This run uses the ASAP7 PDK with modified .lib files. The gates' delay, capacitance and power values were changed, so the results differ from those of the original ASAP7. The other PDK files (.lef, .gds, wire RC) are unchanged.

File: src/rtl/level_display.sv
// level_display: four-digit multiplexed seven-segment driver for the
// output-level ratio readout. Digits are snapshotted into shadow registers
// at a fixed update rate and scanned one slot at a time with a dead cycle
// at the start of each slot.
module level_display #(
    parameter int SCAN_DIV   = 48,
    parameter int UPDATE_DIV = 12000,
    parameter int DP_POS     = 3
) (
    input  logic       clk_48,
    input  logic       reset,
    input  logic [3:0] num3,
    input  logic [3:0] num2,
    input  logic [3:0] num1,
    input  logic [3:0] num0,
    input  logic       hold,
    output logic [6:0] seg,
    output logic       dp,
    output logic [3:0] an
);

    localparam int SW = (SCAN_DIV > 1) ? $clog2(SCAN_DIV) : 1;
    localparam int UW = (UPDATE_DIV > 1) ? $clog2(UPDATE_DIV) : 1;
    localparam logic [SW-1:0] SCAN_LAST = SW'(SCAN_DIV - 1);
    localparam logic [UW-1:0] UPD_LAST  = UW'(UPDATE_DIV - 1);
    localparam logic [1:0]    DP_IDX    = 2'(DP_POS);

    logic [SW-1:0] scan_cnt;
    logic [UW-1:0] upd_cnt;
    logic [1:0]    idx;
    logic [3:0]    sh [4];
    logic [3:0]    blank;
    logic [3:0]    cur;
    logic          higher_zero;
    logic [1:0]    pos;

    function automatic logic [6:0] decode(input logic [3:0] d);
        logic [6:0] s;
        case (d)
            4'd0:    s = 7'b1000000;
            4'd1:    s = 7'b1111001;
            4'd2:    s = 7'b0100100;
            4'd3:    s = 7'b0110000;
            4'd4:    s = 7'b0011001;
            4'd5:    s = 7'b0010010;
            4'd6:    s = 7'b0000010;
            4'd7:    s = 7'b1111000;
            4'd8:    s = 7'b0000000;
            4'd9:    s = 7'b0010000;
            default: s = 7'b0111111;
        endcase
        return s;
    endfunction

    // Snapshot counter and shadow registers; hold only matters on the snapshot cycle
    always_ff @(posedge clk_48) begin
        if (reset) begin
            upd_cnt <= '0;
            for (int unsigned i = 0; i < 4; i++) begin
                sh[i] <= '0;
            end
        end else begin
            if (upd_cnt == UPD_LAST) begin
                upd_cnt <= '0;
            end else begin
                upd_cnt <= upd_cnt + 1'b1;
            end
            if (upd_cnt == UPD_LAST && !hold) begin
                sh[3] <= num3;
                sh[2] <= num2;
                sh[1] <= num1;
                sh[0] <= num0;
            end
        end
    end

    // Slot position counter and digit index
    always_ff @(posedge clk_48) begin
        if (reset) begin
            scan_cnt <= '0;
            idx      <= '0;
        end else if (scan_cnt == SCAN_LAST) begin
            scan_cnt <= '0;
            idx      <= idx + 2'd1;
        end else begin
            scan_cnt <= scan_cnt + 1'b1;
        end
    end

    // Leading-zero blanking: walk from the top digit down, only left of the decimal point
    always_comb begin
        blank       = '0;
        higher_zero = 1'b1;
        pos         = '0;
        for (int unsigned k = 0; k < 4; k++) begin
            pos = 2'(3 - k);
            if (sh[pos] != 4'd0) begin
                higher_zero = 1'b0;
            end
            if ((3 - int'(k)) > DP_POS && higher_zero) begin
                blank[pos] = 1'b1;
            end
        end
        cur = sh[idx];
    end

    // Registered display outputs; slot position 0 is dead time
    always_ff @(posedge clk_48) begin
        if (reset) begin
            an  <= '1;
            seg <= '1;
            dp  <= 1'b1;
        end else if (scan_cnt == '0) begin
            an  <= '1;
            seg <= '1;
            dp  <= 1'b1;
        end else begin
            an  <= ~(4'b0001 << idx);
            seg <= blank[idx] ? 7'b1111111 : decode(cur);
            dp  <= (idx == DP_IDX) ? 1'b0 : 1'b1;
        end
    end

endmodule

File: config.mk
export PLATFORM = asap7
export DESIGN_NAME = level_display
export DESIGN_NICKNAME = d
export VERILOG_FILES = /design/src/rtl/level_display.sv
export SDC_FILE = /design/constraint.sdc
export NUM_CORES = 1
export LEC_CHECK = 0
export ABC_AREA = 1
export BUFFER_PORTS_ARGS = -buffer_cell BUFx4_ASAP7_75t_R
export CORE_MARGIN = 1
export CORE_UTILIZATION = 40
export CORNER = TC
export DETAILED_ROUTE_END_ITERATION = 12
export GPL_TIMING_DRIVEN = 0
export PLACE_DENSITY_LB_ADDON = 0.1
export SLEW_MARGIN = 25
export SYNTH_ARGS = -nofsm -noshare
export SYNTH_HDL_FRONTEND = slang
export SYNTH_SLANG_ARGS = --single-unit
export TC_NLDM_LIB_FILES = /design/modified/asap7sc7p5t_AO_RVT_TT_nldm_211120.lib /design/modified/asap7sc7p5t_INVBUF_RVT_TT_nldm_220122.lib /design/modified/asap7sc7p5t_OA_RVT_TT_nldm_211120.lib /design/modified/asap7sc7p5t_SIMPLE_RVT_TT_nldm_211120.lib /design/modified/asap7sc7p5t_SEQ_RVT_TT_nldm_220123.lib
File: constraint.sdc
# times in ps, capacitances in fF
create_clock -name clk_48 -period 190 [get_ports clk_48]
set_input_delay 19 -clock clk_48 [delete_from_list [all_inputs] [get_ports clk_48]]
set_output_delay 19 -clock clk_48 [all_outputs]
set_load 0.5 [all_outputs]
File: asap7_excerpts/config.mk
# From asap7/config.mk (excerpt)
# A value set with ?= is a default, which the design's own settings replace.
export DONT_USE_CELLS          = *x1p*_ASAP7* *xp*_ASAP7*
export DONT_USE_CELLS          += SDF* ICG*
export IO_PLACER_H             ?= M4
export IO_PLACER_V             ?= M5
export PLACE_DENSITY ?= 0.60
export MIN_ROUTING_LAYER       ?= M2
export MIN_CLK_ROUTING_LAYER   ?= M4
export MAX_ROUTING_LAYER       ?= M7
File: asap7_excerpts/tech.lef
# From asap7/lef/asap7_tech_1x_201209.lef (excerpt)
LAYER M1
  TYPE ROUTING ;
  DIRECTION VERTICAL ;
  PITCH 0.036 ;
  WIDTH 0.018 ;
END M1
LAYER M2
  TYPE ROUTING ;
  DIRECTION HORIZONTAL ;
  WIDTH 0.018 ;
  PITCH 0.045 0.036 ;
END M2
LAYER M3
  TYPE ROUTING ;
  DIRECTION VERTICAL ;
  PITCH 0.036 ;
  WIDTH 0.018 ;
END M3
LAYER M4
  TYPE ROUTING ;
  DIRECTION HORIZONTAL ;
  PITCH 0.048 ;
  WIDTH 0.024 ;
END M4
LAYER M5
  TYPE ROUTING ;
  DIRECTION VERTICAL ;
  PITCH 0.048 ;
  WIDTH 0.024 ;
END M5
LAYER M6
  TYPE ROUTING ;
  DIRECTION HORIZONTAL ;
  PITCH 0.064 ;
  WIDTH 0.032 ;
END M6
LAYER M7
  TYPE ROUTING ;
  DIRECTION VERTICAL ;
  PITCH 0.064 ;
  WIDTH 0.032 ;
  TYPE ROUTING ;
  DIRECTION VERTICAL ;
END M7
# From asap7/lef/asap7sc7p5t_28_R_1x_220121a.lef (excerpt)
SITE asap7sc7p5t
  CLASS CORE ;
  SIZE 0.054 BY 0.270 ;
END asap7sc7p5t
File: asap7_excerpts/setRC.tcl
# From asap7/setRC.tcl (excerpt)
# kohm/um and fF/um, for estimates until the routed wires are extracted.
set_layer_rc -layer M2 -resistance 4.62311E-02 -capacitance 1.84542E-01
set_layer_rc -layer M3 -resistance 3.63251E-02 -capacitance 1.53955E-01
set_layer_rc -layer M4 -resistance 2.03083E-02 -capacitance 1.89434E-01
set_layer_rc -layer M5 -resistance 1.93005E-02 -capacitance 1.71593E-01
set_layer_rc -layer M6 -resistance 1.18619E-02 -capacitance 1.76146E-01
set_layer_rc -layer M7 -resistance 1.25311E-02 -capacitance 1.47030E-01
set_wire_rc -signal -resistance 3.23151E-02 -capacitance 1.73323E-01
set_wire_rc -clock -resistance 5.13971E-02 -capacitance 1.44549E-01
File: asap7_excerpts/modified/cells.lib
/* Modified .lib (not the original ASAP7 values) */
/* An excerpt, not the whole library; the values are the modified ones that the flow read. Cells:
   for some kinds of gate, the type with the most instances after synthesis of run 1. It also covers
   part of the worst setup path after layout of run 1. Delay tables are given for some arcs of that
   path, cut to the rows and columns near its slews and loads. Of an arc's conditions, only those
   that set its delay on the path are kept. The other tables are samples, cut to their first index
   points. Units and nominal conditions, the same in each file, are given once. Everything else is
   left out. */
/* /design/modified/asap7sc7p5t_AO_RVT_TT_nldm_211120.lib (modified) */
library (asap7sc7p5t_AO_RVT_TT_nldm_211120) {
  delay_model : table_lookup;
  capacitive_load_unit (1,ff);
  leakage_power_unit : "1pW";
  time_unit : "1ps";
  voltage_unit : "1V";
  input_threshold_pct_fall : 50;
  input_threshold_pct_rise : 50;
  nom_voltage : 0.7;
  output_threshold_pct_fall : 50;
  output_threshold_pct_rise : 50;
  slew_lower_threshold_pct_fall : 10;
  slew_lower_threshold_pct_rise : 10;
  slew_upper_threshold_pct_fall : 90;
  slew_upper_threshold_pct_rise : 90;
  lu_table_template (delay_template_7x7_x1) {
    variable_1 : input_net_transition;
    variable_2 : total_output_net_capacitance;
  }
  cell (AO21x1_ASAP7_75t_R) {
    area : 0.08748;
    pin (Y) {
      direction : output;
      function : "(A1 * A2) + (B)";
      max_capacitance : 46.08;
      timing () {
        related_pin : "B";
        timing_sense : positive_unate;
        timing_type : combinational;
        when : "(!A1 * A2)";
        cell_fall (delay_template_7x7_x1) {
          index_1 ("10, 20, 40");
          index_2 ("0.72, 1.44, 2.88");
          values ( \
            "12.1321, 13.8104, 16.7054", \
            "13.5396, 15.2067, 18.1064", \
            "15.9179, 17.6413, 20.5882" \
          );
        }
      }
    }
    pin (A1) {
      direction : input;
      capacitance : 0.617188;
    }
    pin (A2) {
      direction : input;
      capacitance : 0.632722;
    }
    pin (B) {
      direction : input;
      capacitance : 0.633518;
    }
  }
  cell (AOI21x1_ASAP7_75t_R) {
    area : 0.11664;
    leakage_power () {
      value : 217.1;
    }
    pin (Y) {
      direction : output;
      function : "(!A1 * !B) + (!A2 * !B)";
      max_capacitance : 23.04;
    }
    pin (A1) {
      direction : input;
      capacitance : 1.2349;
    }
    pin (A2) {
      direction : input;
      capacitance : 1.06925;
    }
    pin (B) {
      direction : input;
      capacitance : 1.25915;
    }
  }
}
/* /design/modified/asap7sc7p5t_INVBUF_RVT_TT_nldm_220122.lib (modified) */
library (asap7sc7p5t_INVBUF_RVT_TT_nldm_211120) {
  lu_table_template (delay_template_7x7_x1) {
    variable_1 : input_net_transition;
    variable_2 : total_output_net_capacitance;
  }
  power_lut_template (power_template_7x7_x1) {
    variable_1 : input_transition_time;
    variable_2 : total_output_net_capacitance;
  }
  cell (BUFx6f_ASAP7_75t_R) {
    area : 0.1458;
    leakage_power () {
      value : 364.252;
    }
    pin (Y) {
      direction : output;
      function : "A";
      max_capacitance : 184.32;
      timing () {
        related_pin : "A";
        timing_sense : positive_unate;
        timing_type : combinational;
        cell_rise (delay_template_7x7_x1) {
          index_1 ("5, 10, 20");
          index_2 ("2.88, 5.76");
          values ( \
            "11.6042, 13.5172", \
            "12.9717, 14.8808", \
            "15.5831, 17.4844" \
          );
        }
      }
    }
    pin (A) {
      direction : input;
      capacitance : 1.56373;
    }
  }
  cell (INVx1_ASAP7_75t_R) {
    area : 0.04374;
    leakage_power () {
      value : 92.5974;
    }
    pin (Y) {
      direction : output;
      function : "!A";
      max_capacitance : 46.08;
      timing () {
        related_pin : "A";
        timing_sense : negative_unate;
        timing_type : combinational;
        cell_fall (delay_template_7x7_x1) {
          index_1 ("20, 40, 80");
          index_2 ("5.76, 11.52, 23.04");
          values ( \
            "15.5103, 25.9834, 46.7794", \
            "19.6274, 30.0468, 50.8086", \
            "26.3998, 38.1003, 58.8885" \
          );
        }
      }
      internal_power () {
        related_pin : "A";
        rise_power (power_template_7x7_x1) {
          index_1 ("5, 10, 20");
          index_2 ("0.72, 1.44");
          values ( \
            "0.0729456, 0.0748542", \
            "0.0697422, 0.0715428", \
            "0.068619, 0.0697572" \
          );
        }
      }
    }
    pin (A) {
      direction : input;
      capacitance : 0.793508;
    }
  }
}
/* /design/modified/asap7sc7p5t_OA_RVT_TT_nldm_211120.lib (modified) */
library (asap7sc7p5t_OA_RVT_TT_nldm_211120) {
  lu_table_template (delay_template_7x7_x1) {
    variable_1 : input_net_transition;
    variable_2 : total_output_net_capacitance;
  }
  cell (OA21x2_ASAP7_75t_R) {
    area : 0.10206;
    leakage_power () {
      value : 179.6;
    }
    pin (Y) {
      direction : output;
      function : "(A1 * B) + (A2 * B)";
      max_capacitance : 92.16;
      timing () {
        related_pin : "A1";
        timing_sense : positive_unate;
        timing_type : combinational;
        cell_rise (delay_template_7x7_x1) {
          index_1 ("5, 10, 20");
          index_2 ("1.44, 2.88, 5.76");
          values ( \
            "19.5625, 22.9828, 28.9194", \
            "20.973, 24.391, 30.3202", \
            "24.0431, 27.4092, 33.3489" \
          );
        }
      }
    }
    pin (A1) {
      direction : input;
      capacitance : 0.554684;
    }
    pin (A2) {
      direction : input;
      capacitance : 0.584891;
    }
    pin (B) {
      direction : input;
      capacitance : 0.572654;
    }
  }
}
/* /design/modified/asap7sc7p5t_SIMPLE_RVT_TT_nldm_211120.lib (modified) */
library (asap7sc7p5t_SIMPLE_RVT_TT_nldm_211120) {
  lu_table_template (delay_template_7x7_x1) {
    variable_1 : input_net_transition;
    variable_2 : total_output_net_capacitance;
  }
  power_lut_template (power_template_7x7_x1) {
    variable_1 : input_transition_time;
    variable_2 : total_output_net_capacitance;
  }
  cell (AND3x1_ASAP7_75t_R) {
    area : 0.08748;
    leakage_power () {
      value : 86.6536;
    }
    pin (Y) {
      direction : output;
      function : "(A * B * C)";
      max_capacitance : 46.08;
      timing () {
        related_pin : "A";
        timing_sense : positive_unate;
        timing_type : combinational;
        cell_rise (delay_template_7x7_x1) {
          index_1 ("5, 10, 20");
          index_2 ("0.72, 1.44");
          values ( \
            "18.6177, 21.8328", \
            "19.7192, 22.9744", \
            "22.1553, 25.317" \
          );
        }
      }
    }
    pin (A) {
      direction : input;
      capacitance : 0.778477;
    }
    pin (B) {
      direction : input;
      capacitance : 0.72998;
    }
    pin (C) {
      direction : input;
      capacitance : 0.729023;
    }
  }
  cell (NAND2x1_ASAP7_75t_R) {
    area : 0.08748;
    leakage_power () {
      value : 107.658;
    }
    pin (Y) {
      direction : output;
      function : "(!A) + (!B)";
      max_capacitance : 46.08;
    }
    pin (A) {
      direction : input;
      capacitance : 1.17832;
    }
    pin (B) {
      direction : input;
      capacitance : 1.17849;
    }
  }
  cell (NAND2x2_ASAP7_75t_R) {
    area : 0.1458;
    pin (Y) {
      direction : output;
      function : "(!A) + (!B)";
      max_capacitance : 92.16;
      timing () {
        related_pin : "A";
        timing_sense : negative_unate;
        timing_type : combinational;
        cell_rise (delay_template_7x7_x1) {
          index_1 ("10, 20");
          index_2 ("2.88, 5.76");
          values ( \
            "10.4973, 14.623", \
            "13.083, 17.1751" \
          );
        }
      }
    }
    pin (A) {
      direction : input;
      capacitance : 2.28724;
    }
    pin (B) {
      direction : input;
      capacitance : 2.42703;
    }
  }
  cell (NOR2x1_ASAP7_75t_R) {
    area : 0.08748;
    leakage_power () {
      value : 100.117;
    }
    pin (Y) {
      direction : output;
      function : "(!A * !B)";
      max_capacitance : 46.08;
      internal_power () {
        related_pin : "B";
        rise_power (power_template_7x7_x1) {
          index_1 ("5, 10");
          index_2 ("0.72, 1.44, 2.88");
          values ( \
            "0.173342, 0.176739, 0.17918", \
            "0.167846, 0.173073, 0.174523" \
          );
        }
      }
    }
    pin (A) {
      direction : input;
      capacitance : 0.89121;
    }
    pin (B) {
      direction : input;
      capacitance : 0.90529;
    }
  }
  cell (NOR3x2_ASAP7_75t_R) {
    area : 0.2916;
    pin (Y) {
      direction : output;
      function : "(!A * !B * !C)";
      max_capacitance : 92.16;
      timing () {
        related_pin : "A";
        timing_sense : negative_unate;
        timing_type : combinational;
        cell_fall (delay_template_7x7_x1) {
          index_1 ("10, 20");
          index_2 ("5.76, 11.52");
          values ( \
            "10.3171, 15.7331", \
            "12.1807, 17.7151" \
          );
        }
      }
    }
    pin (A) {
      direction : input;
      capacitance : 2.36994;
    }
    pin (B) {
      direction : input;
      capacitance : 2.31768;
    }
    pin (C) {
      direction : input;
      capacitance : 2.13803;
    }
  }
  cell (OR2x2_ASAP7_75t_R) {
    area : 0.08748;
    leakage_power () {
      value : 139.673;
    }
    pin (Y) {
      direction : output;
      function : "(A) + (B)";
      max_capacitance : 92.16;
      timing () {
        related_pin : "A";
        timing_sense : positive_unate;
        timing_type : combinational;
        cell_rise (delay_template_7x7_x1) {
          index_1 ("5, 10, 20");
          index_2 ("1.44, 2.88");
          values ( \
            "9.71885, 11.491", \
            "10.6455, 12.4261", \
            "12.4144, 14.1719" \
          );
        }
      }
    }
    pin (A) {
      direction : input;
      capacitance : 0.521919;
    }
    pin (B) {
      direction : input;
      capacitance : 0.536387;
    }
  }
  cell (XOR2x2_ASAP7_75t_R) {
    area : 0.16038;
    leakage_power () {
      value : 203.401;
    }
    pin (Y) {
      direction : output;
      function : "(A * !B) + (!A * B)";
      max_capacitance : 92.16;
      timing () {
        related_pin : "A";
        timing_sense : positive_unate;
        timing_type : combinational;
        when : "!B";
        cell_rise (delay_template_7x7_x1) {
          index_1 ("5, 10");
          index_2 ("1.44, 2.88");
          values ( \
            "15.9022, 18.5991", \
            "16.7349, 19.43" \
          );
        }
      }
    }
    pin (A) {
      direction : input;
      capacitance : 0.856378;
    }
    pin (B) {
      direction : input;
      capacitance : 0.903989;
    }
  }
}
/* /design/modified/asap7sc7p5t_SEQ_RVT_TT_nldm_220123.lib (modified) */
library (asap7sc7p5t_SEQ_RVT_TT_nldm_220123) {
  lu_table_template (delay_template_7x7) {
    variable_1 : input_net_transition;
    variable_2 : total_output_net_capacitance;
  }
  power_lut_template (passive_power_template_7x1) {
    variable_1 : input_transition_time;
  }
  cell (DFFHQNx1_ASAP7_75t_R) {
    area : 0.2916;
    leakage_power () {
      value : 346.903;
    }
    pin (QN) {
      direction : output;
      function : "IQN";
      max_capacitance : 46.08;
      timing () {
        related_pin : "CLK";
        timing_sense : non_unate;
        timing_type : rising_edge;
        cell_rise (delay_template_7x7) {
          index_1 ("20, 40, 80");
          index_2 ("1.44, 2.88, 5.76");
          values ( \
            "46.5345, 53.043, 63.9547", \
            "50.965, 57.4781, 68.3863", \
            "57.0559, 63.5731, 74.4849" \
          );
        }
      }
    }
    pin (CLK) {
      direction : input;
      capacitance : 0.422515;
      internal_power () {
        when : "(!D * !QN)";
        fall_power (passive_power_template_7x1) {
          index_1 ("5, 10, 20");
          values ( \
            "0.361517, 0.359355, 0.355639" \
          );
        }
      }
    }
    pin (D) {
      direction : input;
      capacitance : 0.497352;
    }
    ff (IQN,IQNN) {
      clocked_on : "CLK";
      next_state : "!D";
    }
  }
}
# results with the modified .lib
Yosys cells after proc, flatten, opt, wreduce, memory -nomap -nowiden
Memory sizes are Yosys's and may differ from the RTL's. A register that Yosys moved wholly into a read port is not among the register bits.
Index checks and enable logic that the tools add are counted.
- register bits: 27
- memory bits (writable): 16
- bits in read-only memories: 112
- input port bits: 19
- output and inout port bits: 12
- logic and storage cells: 41
- memories: 2
- memories (memory ; depth ; width ; rd ports ; clocked after Yosys merged registers in ; write ports ; RTL line ; text):
    (name not given) ; 16 ; 7 ; 1 ; 1 ; 0 ; 39 ; case (d)
    sh ; 4 ; 4 ; 1 ; 1 ; 4 ; 31 ; logic [3:0] sh [4];
- $add $sub $neg: 3
- $lt $le $gt $ge: 1
- eq/ne operators: 3
- shifts and indexed selects: 1
- multiplexer cells: 14
- bitwise gates (word level): 5
- reductions and logical operators: 7
- operators with widths (kind ; count):
    2-to-1 mux 4 bit ; 4
    adder 14 x 1 -> 14 bit, second input constant ; 1
    == test 14 bit, second input constant ; 1
    2-to-1 mux 1 bit ; 7
    adder 6 x 1 -> 6 bit, second input constant ; 1
    == test 6 bit, second input constant ; 1
    logical NOT 6 bit ; 1
    OR reduction 2 bit ; 3
    2-to-1 mux 2 bit ; 2
    NOT 4 bit ; 1
    bitwise OR 1 bit ; 4
    << shifter 1 x 2 -> 4 bit, first input constant ; 1
    < comparator 2 x 3 -> 1 bit, second input constant ; 1
    OR reduction 3 bit ; 1
    adder 2 x 1 -> 2 bit, second input constant ; 1
    binary-select mux 1 bit (select 2 bit) ; 1
    == test 2 bit, second input constant ; 1
    logical AND 1 bit ; 1
    logical NOT 1 bit ; 1

Depth between registers and ports, before layout
Gate-level depths: netlist of run 1.
- depth after elaboration: 6
- depth in mapped cells: 9
- depth with buffers taken out: 8

Worst setup path after synthesis of run 1
Ideal clock, no wire load.
- path type: register to register
- start: register upd_cnt[0]
- end: memory sh[0][2]
- library setup time: 3.7 ps
- data arrival time: 150.5 ps
- data required time: 186.3 ps
- path slack: 35.8 ps
- cell stages (with the launch flop): 8
- buffers on the path: 1
- clock period less this slack: 154.2 ps
- cells stage by stage: DFFHQNx1 > NOR2x2 > NAND2x2 > NOR3x2 > NAND3x2 > BUFx12f > NOR3x1 > OR2x2
- RTL lines (item ; RTL line ; text):
    start: declaration ; 29 ; logic [UW-1:0] upd_cnt;
    start signal: assignment ; 66 ; upd_cnt <= upd_cnt + 1'b1;
    end: declaration ; 31 ;

Worst setup path in the final report of run 1
- start: register upd_cnt[0]
- end: register upd_cnt[7]
- cells in the longest elaborated chain, start to end: 2
- elaborated cells on any way between the ends: 3
- those cells by class: add/sub: 1; eq/ne: 1; reduce/logical: 1
- ends and longest elaborated chain (item):
    parallel branches: the longest is 2 deep, another holds adder 14 x 1 -> 14 bit
Several ways; the timed one is not identified.
A chain may end at the register's enable or synchronous reset.

Use of the excerpt's cells after synthesis of run 1
- instances and area (cell type ; count ; area (µm²)):
    INVx1 ; 58 ; 2.537
    DFFHQNx1 ; 51 ; 14.872
    NOR2x1 ; 48 ; 4.199
    NAND2x1 ; 20 ; 1.750
    AOI21x1 ; 19 ; 2.216
    OR2x2 ; 19 ; 1.662
    AO21x1 ; 10 ; 0.875
    AND3x1 ; 5 ; 0.437
    XOR2x2 ; 4 ; 0.642
    BUFx6f ; 3 ; 0.437
    OA21x2 ; 3 ; 0.306
    NOR3x2 ; 1 ; 0.292
    NAND2x2 ; 1 ; 0.146
    other types (16) ; 63 ; 8.573
    all cells ; 305 ; 38.943

Slew, load and delay along the final worst setup path of run 1
Extracted parasitics: loads include the wires, and delays are computed at the effective capacitance, not at the whole load.
- path type: register to register
- launch clock arrival: 45.4 ps
- arc by arc (cell type ; timing arc ; edge in and out ; input wire delay (ps) ; slew at the input (ps) ; fanout ; load (fF) ; arc delay (ps) ; arrival at the output (ps)):
    DFFHQNx1 ; CLK->QN ; rise->rise ; 0.0 ; 34.0 ; 4 ; 4.30 ; 61.4 ; 106.8
    NOR2x2 ; A->Y ; rise->fall ; 0.3 ; 41.5 ; 2 ; 3.03 ; 12.8 ; 119.8
    NAND2x2 ; A->Y ; fall->rise ; 0.2 ; 12.9 ; 2 ; 3.67 ; 12.3 ; 132.3
    NOR3x2 ; A->Y ; rise->fall ; 0.3 ; 16.5 ; 4 ; 6.39 ; 11.9 ; 144.5
    AOI21x1 ; A2->Y ; fall->rise ; 0.3 ; 20.3 ; 7 ; 6.45 ; 19.9 ; 164.8
    INVx1 ; A->Y ; rise->fall ; 0.5 ; 35.7 ; 7 ; 7.52 ; 21.6 ; 186.9
    AO21x1 ; B->Y ; fall->fall ; 0.7 ; 32.8 ; 1 ; 0.97 ; 15.6 ; 203.2
    NOR2x1 ; B->Y ; fall->rise ; 0.1 ; 6.6 ; 1 ; 0.53 ; 4.5 ; 207.7
- data arrival time: 207.8 ps
- data required time: 225.5 ps
- path slack: 17.7 ps

# results with the modified .lib
==> flow_summary.toml, run 1 <==
[setup_path]
crit_required_ps = 225
critPathMaxStageDelay_ps = 61
arrival_ps = 208
path_class = "reg -> reg"
critPathMaxFanout = 7
slowest_stage = "DFFHQNx1"
crit_family = "flip-flops"
rr_startpoint = "upd_cnt[0]$_SDFF_PP0_"
cp_cell_sequence = "NOR2x2, NAND2x2, NOR3x2, AOI21x1, INVx1, AO21x1, NOR2x1"
setup.worst_path.end_class = "flip-flop"
worstSetupStartpoint = "upd_cnt[0]$_SDFF_PP0_"
cp-start-kind = "flip-flop"
crit_buf_inv = 1

[synthesis]
synth_area_um2 = 38.9
yosys.area_share.simple = 0.356
syn_nets = 324
ys_ff_latch = 51
synth_top_cell_by_area = "DFFHQNx1"
synth_cell_types = 29
synth.avg_cell_area_um2 = 0.128
yosys.area_share.xor_xnor = 0.0247
synth-warning-count = 1
synth_compound_area_frac = 0.137
synth_comb_area_leader = "simple AND/OR/NAND/NOR gates"
yosys-top-cells-area = "DFFHQNx1, NOR2x1, NOR3x1, INVx1, AOI21x1"
synth_fa_ha_area_frac = 0
seq_area_frac_synth = 0.382
synth_top_area_share = 0.382
synth_cells = 305

[global_routing]
grt_pass1_wl_um = 966
grt_pass1_vias = 2379
groute.usage.overall = 0.0521
grt_max_degree = 16
globalRoute.totalOverflow = 0

[timing]
max_freq_ghz = 5.80
layout_setup_ws_ps = 17.7
hold_viol = 0
final_max_slew_viol_count = 0
period_minus_slack_ps = 172
period_share = 0.907
fin_tns_setup_ps = 0
rsz0062_at_grt = "false"
fin_skew_ps = 4.77
whs_ps = 8.16
tightest_slew_ps = 74.6
finalSetupViolations = 0
relSlewSlack = 0.767

[route]
totalWireLength_um = 545
via_per_inst = 5.40
antenna_left = 0
firstDrtPassIters = 2
vias = 2324
drc = 0
wl_per_cell_um = 1.27
drtIter0Drc = 31

[die]
die_y_um = 11.9
num_io_pins = 31
initial_utilization = 0.408
die_x_um = 11.9
dieArea_um2 = 141
core_region_area_um2 = 95.5
rows = 36

[cts]
cts.sinks = 51
clk_pin_slew_worst_paths_ps = 35
clk_latency_ps = 46
cts_max_level = 2
cts_tree = "built"
cts_root_buf = "BUFx2"
numCtsBuffers = 5
cts_buffer_depth = 2

[power]
p_leak_nw = 51.7
powerDensity_nw_per_um2 = 8420
ir_worst_vdd_v = 0.00276

[layout]
fillers = 528
nNetsFinal = 377
area_growth_pct = 17.8
diodes = 0
fin_area_um2 = 45.9
multiInputGateArea_um2 = 20.1
seqCellArea_um2 = 14.9
drive_gt1_frac = 0.285

[status]
status = "complete, no violations"

[place]
place_ws_ps = 23.3
dpl_cell_area_um2 = 44.0
port_buffers = 29
gp_congestion = 0.501
dpl.hpwl_um = 426

[hold_path]
hold_path_class = "in -> reg"
worstHoldStart = "num3[2]"

[job]
maxCapViolCount = 0
==> cell usage in the layout, fill, tap and decap left out, drive strengths merged <==
| cell | n |
|---|---|
| INV | 62 |
| BUF | 61 |
| DFFHQN | 51 |
| NOR2 | 51 |
| NAND2 | 21 |
| NOR3 | 21 |
| OR2 | 19 |
| AOI21 | 19 |
| OR3 | 11 |
| AO21 | 10 |
| AND3 | 5 |
| AOI211 | 5 |
| XOR2 | 4 |
| AOI22 | 4 |
| OA21 | 3 |
| OR4 | 3 |
| OAI21 | 2 |
| XNOR2 | 2 |
| AND2 | 2 |
| AO31 | 1 |
| NAND3 | 1 |
==> report_power, final <==
part	total (mW)	internal [mW]	switching [mW]
Sequential	0.210	0.204	0.00598
Clock	0.128	0.0333	0.0950
Combinational	0.0476	0.0206	0.0270
==> metal layers <==
layer  wire (um)  global-route usage  share of wire
M2           239               0.115           0.44
M3           255               0.103           0.47
M4            31              0.0189          0.057
M5            18              0.0172          0.033
M6             0                   0              0
M7             0                   0              0
==> final timing paths <==
check / depth (start not counted) / endpoint / slack, ps
setup / recovery: 7 / upd_cnt[7]$_SDFF_PP0_ / 18
hold / removal: 5 / sh[3][2]$_SDFFCE_PN0P_ / 8
setup reg to reg: 7 / upd_cnt[7]$_SDFF_PP0_ / 18
hold reg to reg: 1 / upd_cnt[9]$_SDFF_PP0_ / 41
==> cell usage after synthesis <==
library cell / count
OR3x1: 11
OAI21x1: 2
OR4x1: 3
INVx3: 1
AOI211x1: 5
NAND3x2: 1
AND2x2: 2
BUFx4f: 3
INVx2: 2
BUFx12f: 1
BUFx6f: 3
OA21x2: 3
NOR2x2: 3
NAND2x1: 20
NOR3x1: 20
DFFHQNx1: 51
AO21x1: 10
NOR2x1: 48
XNOR2x2: 2
NOR3x2: 1
AO31x2: 1
AND3x1: 5
NAND2x2: 1
AOI21x1: 19
AOI22x1: 4
INVx1: 58
BUFx2: 2
OR2x2: 19
XOR2x2: 4
==> worst register-to-register path, delay by kind of cell, from the launching register on <==
kind / cells / stage delay [ps]
buffers and inverters: 1 / 22
flip-flops: 1 / 61
AND/OR/NAND/NOR: 4 / 42
AO/OA/AOI/OAI: 2 / 37
==> cell families after synthesis <==
family,Yosys count
compound gates,44
xor+xnor,6
buf+inv,70
flops,51
simple gates,134
==> per-stage QoR <==
step / cells / utilization / power (mW)
after floorplan: 305 / - / 0.246
after global placement: 406 / 0.461 / 0.263
after detailed placement: 406 / 0.461 / 0.263
after CTS: 430 / 0.480 / 0.393
after global routing: 430 / 0.480 / 0.404
final: 430 / 0.480 / 0.386
==> flip-flops by register name, summed over array words and instances (netlist names), named ones only <==
signal and flops:
dp 1, seg 7, scan_cnt 6, idx 2
an 3, sh 16, upd_cnt 14
==> what timing repair did <==
item / in CTS / in global routing
hold buffers: 17 / 0
gates resized for setup: 0 / 0
setup buffers: 0 / 0
endpoints found under the hold margin: 19 / 0
==> area by class of cell <==
cell class,instances,share of cell area
Tap cell,72,0.0458
Sequential cell,51,0.324
Multi-Input combinational cell,184,0.439
Inverter,61,0.0594
Timing Repair Buffer,46,0.0915
Clock inverter,1,0.00159
Clock buffer,6,0.0124
Buffer,9,0.0261
No activity file was read; power rests on OpenSTA's default activity.
==> inputs of run 2 (changes only) <==
Settings changed: ABC_AREA 1 to default.
Clock period 190 ps to 170 ps, I/O delays scaled along.
# results with the modified .lib
==> flow_summary.toml, run 2 <==
[route]
via_per_inst = 5.68
drtIter0Drc = 54
wl_per_cell_um = 1.36
drc = 0
totalWireLength_um = 538
vias = 2243
antenna_left = 0
firstDrtPassIters = 3

[job]
maxCapViolCount = 0

[cts]
clk_pin_slew_worst_paths_ps = 34
cts_root_buf = "BUFx2"
cts_tree = "built"
cts.sinks = 51
cts_buffer_depth = 2
cts_max_level = 2
numCtsBuffers = 5
clk_latency_ps = 46

[setup_path]
crit_family = "compound AO/OA/AOI/OAI gates"
arrival_ps = 233
r2r_slack_ps = -28
cp_common_cell = "BUFx3"
crit_buf_inv = 2
crit_required_ps = 205
critPathMaxStageDelay_ps = 60
critPathMaxFanout = 5
cp_cell_sequence = "BUFx3, NAND2x1, OA211x2, BUFx3, OR4x1, OAI21x1, AO221x1"
path_class = "reg -> reg"
cp-start-kind = "flip-flop"
slowest_stage = "DFFHQNx2"
setup.worst_path.end_class = "flip-flop"

[status]
status = "finished with violations"
violations = "setup timing"

[power]
power.switching_mw = 0.132
intPower_mw = 0.300
powerDensity_nw_per_um2 = 9920
share_seq_of_total_power = 0.544
power.share.clock = 0.339
switching_share = 0.306
comb_power_share = 0.118
p_leak_nw = 52.2
ir_worst_vdd_v = 0.00411

[timing]
finalSetupViolations = 30
period_minus_slack_ps = 198
tightest_slew_ps = 47.5
relSlewSlack = 0.851
layout_setup_ws_ps = -28.4
final_max_slew_viol_count = 0
fin_skew_ps = 6.22
rsz0062_at_grt = "true"
fin_tns_setup_ps = -406
whs_ps = 5.11
hold_viol = 0
period_share = 1.17
max_freq_ghz = 5.04

[global_routing]
grt_max_degree = 16
globalRoute.totalOverflow = 0
grt_pass1_wl_um = 905
groute.usage.overall = 0.0565
grt_pass1_vias = 2102

[die]
rows = 33
initial_utilization = 0.408
die_y_um = 11.1
die_x_um = 11.1
dieArea_um2 = 122
core_region_area_um2 = 80.4
num_io_pins = 31

[synthesis]
synth_cell_types = 29
synth.avg_cell_area_um2 = 0.138
seq_area_frac_synth = 0.453
synth_top_cell_by_area = "DFFHQNx1"
ys_ff_latch = 51
yosys-top-cells-area = "DFFHQNx1, AO22x1, AND3x1, NAND2x1, INVx1"
synth.top_cells.by_count = "DFFHQNx1, INVx1, AND3x1, NAND2x1, AO22x1"
syn_nets = 256
synth_area_um2 = 32.8
synth_cells = 237
post-synth-top-count-cell = "DFFHQNx1"
synth-warning-count = 1
async_flop_share = 0
synth_top_area_share = 0.453
ys.flop_type = "DFFHQNx1"

[place]
gp_congestion = 0.542
port_buffers = 30
dpl.hpwl_um = 359

[layout]
area_growth_pct = 32.8
layout_common_cells = "DFFHQNx1, BUFx2, INVx1"
fillers = 448
drive_gt1_frac = 0.450
nNetsFinal = 347
multiInputGateArea_um2 = 16.0
largest_reg_flops = 16
layout_commonest_cell = "DFFHQNx1"
largestRegisters = "sh (16), upd_cnt (14), seg (7)"
top_register = "sh"
seqCellArea_um2 = 14.9
diodes = 0

[hold_path]
hold_path_class = "in -> reg"
run 2: changes by cell type in the layout (fill, tap and decap cells not counted), moves of 5 or more:
cell | previous run | this run
AO211x2 | 0 | 5
AOI21x1 | 19 | 1
INVx1 | 58 | 33
NOR3x1 | 20 | 0
OR2x2 | 19 | 7
AND3x1 | 5 | 18
BUFx3 | 0 | 22
OA211x2 | 0 | 5
BUFx2 | 24 | 44
AND2x4 | 0 | 7
AO22x1 | 0 | 16
OAI21x1 | 2 | 8
NOR2x1 | 48 | 2
run 2: per-stage QoR:
stage                     worst slack (ps)  power (mW)  instance area [um2]  instances  utilization
after floorplan                      -29.0       0.265                 32.9        237            -
after global placement               -37.7       0.283                 37.9        333        0.471
after detailed placement             -37.1       0.283                 37.9        333        0.471
after CTS                            -29.4       0.435                 42.7        389        0.531
after global routing                 -31.1       0.447                 43.6        395        0.542
final                                -28.4       0.432                 43.6        395        0.542
run 2: final timing paths:
| path | startpoint | end | cells past startpoint |
|---|---|---|---|
| max reg2reg | flip-flop | seg[3]$_SDFF_PP1_ | 7 |
| min reg2reg | sh[2][1]$_SDFFCE_PN0P_ | sh[2][1]$_SDFFCE_PN0P_ | 2 |
| min | hold | sh[3][3]$_SDFFCE_PN0P_ | 4 |
| max | flip-flop | seg[3]$_SDFF_PP1_ | 7 |
run 2: metal layers:
metal  routed length [um]  vias to the layer above  GRT usage
M5                     15                        0     0.0177
M6                      0                        0          0
M2                    240                     1158      0.134
M4                     37                       20     0.0220
M1                      -                      994          -
M7                      0                        -          0
M3                    244                       71      0.104
run 2: kinds of logic (layout without fill, tap and decap cells):
family,after synthesis,in the layout,synth area share
flops,51,51,0.453
simple gates,79,80,0.220
buf+inv,46,137,0.0796
xor+xnor,4,4,0.0196
compound gates,57,57,0.228
run 2: worst min-delay path, stage by stage:
cell,delay (ps)
BUFx2,11
BUFx4,18
NOR3x2,8
AO22x1,11
run 2: timing repair:
item,in CTS,in global routing
cloned,2,0
endpoints found under the setup margin,35,36
pin swaps,23,13
setup buffers,17,7
hold buffers,34,0
resized for setup,14,7
hold endpoints to repair,17,0
run 2: area by class of cell:
| type | count | area share |
|---|---|---|
| tap | 66 | 0.0442 |
| timing repair buffer | 88 | 0.178 |
| buffer | 6 | 0.0151 |
| clock buffer | 8 | 0.0164 |
| sequential | 51 | 0.342 |
| multi-input combinational | 141 | 0.368 |
| inverter | 35 | 0.0358 |
run 2: power groups by stage:
stage / sequential (mW) / combinational, mW / clock, mW
6_report: 0.235 / 0.0509 / 0.146
5_1_grt: 0.235 / 0.0542 / 0.157
4_1_cts: 0.235 / 0.0502 / 0.150
3_5_place_dp: 0.245 / 0.0375 / 0
3_3_place_gp: 0.245 / 0.0373 / 0
2_1_floorplan: 0.245 / 0.0205 / 0
==> inputs of run 3 (changes only) <==
Settings changed: REMOVE_ABC_BUFFERS from default to 1.
# results with the modified .lib
==> flow_summary.toml, run 3 (same netlist as run 2, synthesis figures left out) <==
[setup_path]
critPathMaxStageDelay_ps = 54
crit_buf_inv = 2
crit_required_ps = 215
critPathMaxFanout = 7
path_class = "reg -> reg"
cp_cell_sequence = "BUFx6f, NAND2x1, OA211x2, BUFx3, OR2x2, OA21x2, OR3x1"
cp-start-kind = "flip-flop"
setup.worst_path.end_class = "flip-flop"
slowest_stage = "DFFHQNx2"
crit_family = "compound AO/OA/AOI/OAI gates"
arrival_ps = 237

[cts]
cts.sinks = 51
cts_buffer_depth = 2
cts_tree = "built"
numCtsBuffers = 5
clk_pin_slew_worst_paths_ps = 30
clk_latency_ps = 44
cts_max_level = 2
cts_root_buf = "BUFx2"

[global_routing]
grt_pass1_vias = 2066
grt_max_degree = 17
globalRoute.totalOverflow = 0
groute.usage.overall = 0.0540
grt_pass1_wl_um = 873

[timing]
fin_tns_setup_ps = -112
relSlewSlack = 0.778
period_minus_slack_ps = 192
max_freq_ghz = 5.21
tightest_slew_ps = 71.2
rsz0062_at_grt = "true"
hold_viol = 0
layout_setup_ws_ps = -21.8
final_max_slew_viol_count = 0
fin_skew_ps = 3.96
period_share = 1.13
finalSetupViolations = 15

[layout]
diodes = 0
drive_gt1_frac = 0.429
final_cells = 383
layout_common_cells = "DFFHQNx1, BUFx2, INVx1"
seqCellArea_um2 = 14.9
largestRegisters = "sh (16), upd_cnt (14), seg (7)"
multiInputGateArea_um2 = 15.7
layout_commonest_cell = "DFFHQNx1"
area_growth_pct = 27.6
fillers = 435
top_register = "sh"
nNetsFinal = 337
largest_reg_flops = 16

[die]
die_x_um = 11.1
core_region_area_um2 = 80.4
dieArea_um2 = 122
rows = 33
initial_utilization = 0.408
die_y_um = 11.1
num_io_pins = 31

[route]
via_per_inst = 5.91
totalWireLength_um = 531
antenna_left = 0
firstDrtPassIters = 4
drtIter0Drc = 42
drc = 0
vias = 2263
wl_per_cell_um = 1.39

[job]
maxCapViolCount = 0

[status]
violations = "setup timing"
status = "finished with violations"

[place]
place_inst = 322
gp_congestion = 0.546
dpl.hpwl_um = 340
port_buffers = 30

[power]
ir_worst_vdd_v = 0.00325
powerDensity_nw_per_um2 = 9650
p_leak_nw = 49.0

[hold_path]
hold_path_class = "in -> reg"
run 3: changes by cell type in the layout (fill, tap and decap cells not counted):
cell / delta
AND2x4: -6
AND2x2: +5
BUFx2: -4
BUFx6f: -4
BUFx3: -3
BUFx10: -1
OA21x2: +1
run 3: metal layers:
metal	GRT usage	vias to the layer above	wire, um
M1	-	973	-
M2	0.127	1194	245
M3	0.102	83	240
M4	0.0220	13	35
M5	0.0137	0	10
M6	0	0	0
M7	0	-	0
run 3: final cells by class:
type | instances | area share
well taps | 66 | 0.0460
multi-input cells | 141 | 0.375
flip-flops and latches | 51 | 0.356
inverters | 35 | 0.0373
repair buffers | 84 | 0.175
clock buffers | 6 | 0.0104
run 3: worst reg2reg max path, stage by stage (launching register included):
cell and delay [ps]:
DFFHQNx2 54, BUFx6f 18, NAND2x1 7, OA211x2 45
BUFx3 22, OR2x2 12, OA21x2 21, OR3x1 14
run 3: worst paths after layout:
path	slack, ps	cells after the start	to	startpoint
max	-22	7	seg[5]$_SDFF_PP1_	flip-flop
min	3	3	sh[3][1]$_SDFFCE_PN0P_	reset
max reg2reg	-22	7	seg[5]$_SDFF_PP1_	flip-flop
min reg2reg	44	2	sh[3][0]$_SDFFCE_PN0P_	sh[3][0]$_SDFFCE_PN0P_
run 3: report_power, final:
part	switching, mW	total [mW]	internal [mW]
sequential	0.00473	0.234	0.229
clock	0.0950	0.119	0.0236
combinational	0.0242	0.0519	0.0278
run 3: through the flow:
step	area [um2]	hold slack (ps)	utilization	setup slack, ps	total power [mW]
floorplan	31.7	17.7	-	-32.3	0.263
global placement	36.7	35.9	0.457	-46.2	0.280
detailed placement	36.7	36.1	0.457	-44.9	0.281
CTS	41.0	0.460	0.511	-20.7	0.408
global route	41.9	0.0472	0.521	-28.3	0.421
finish	41.9	2.60	0.521	-21.8	0.404
run 3: timing repair:
action | CTS | global route
endpoints found under the setup margin | 36 | 36
pin swaps | 7 | 6
hold buffers | 32 | 1
setup buffers | 13 | 7
hold endpoints to repair | 16 | 7
resized for setup | 6 | 2
cloned | 1 | 1
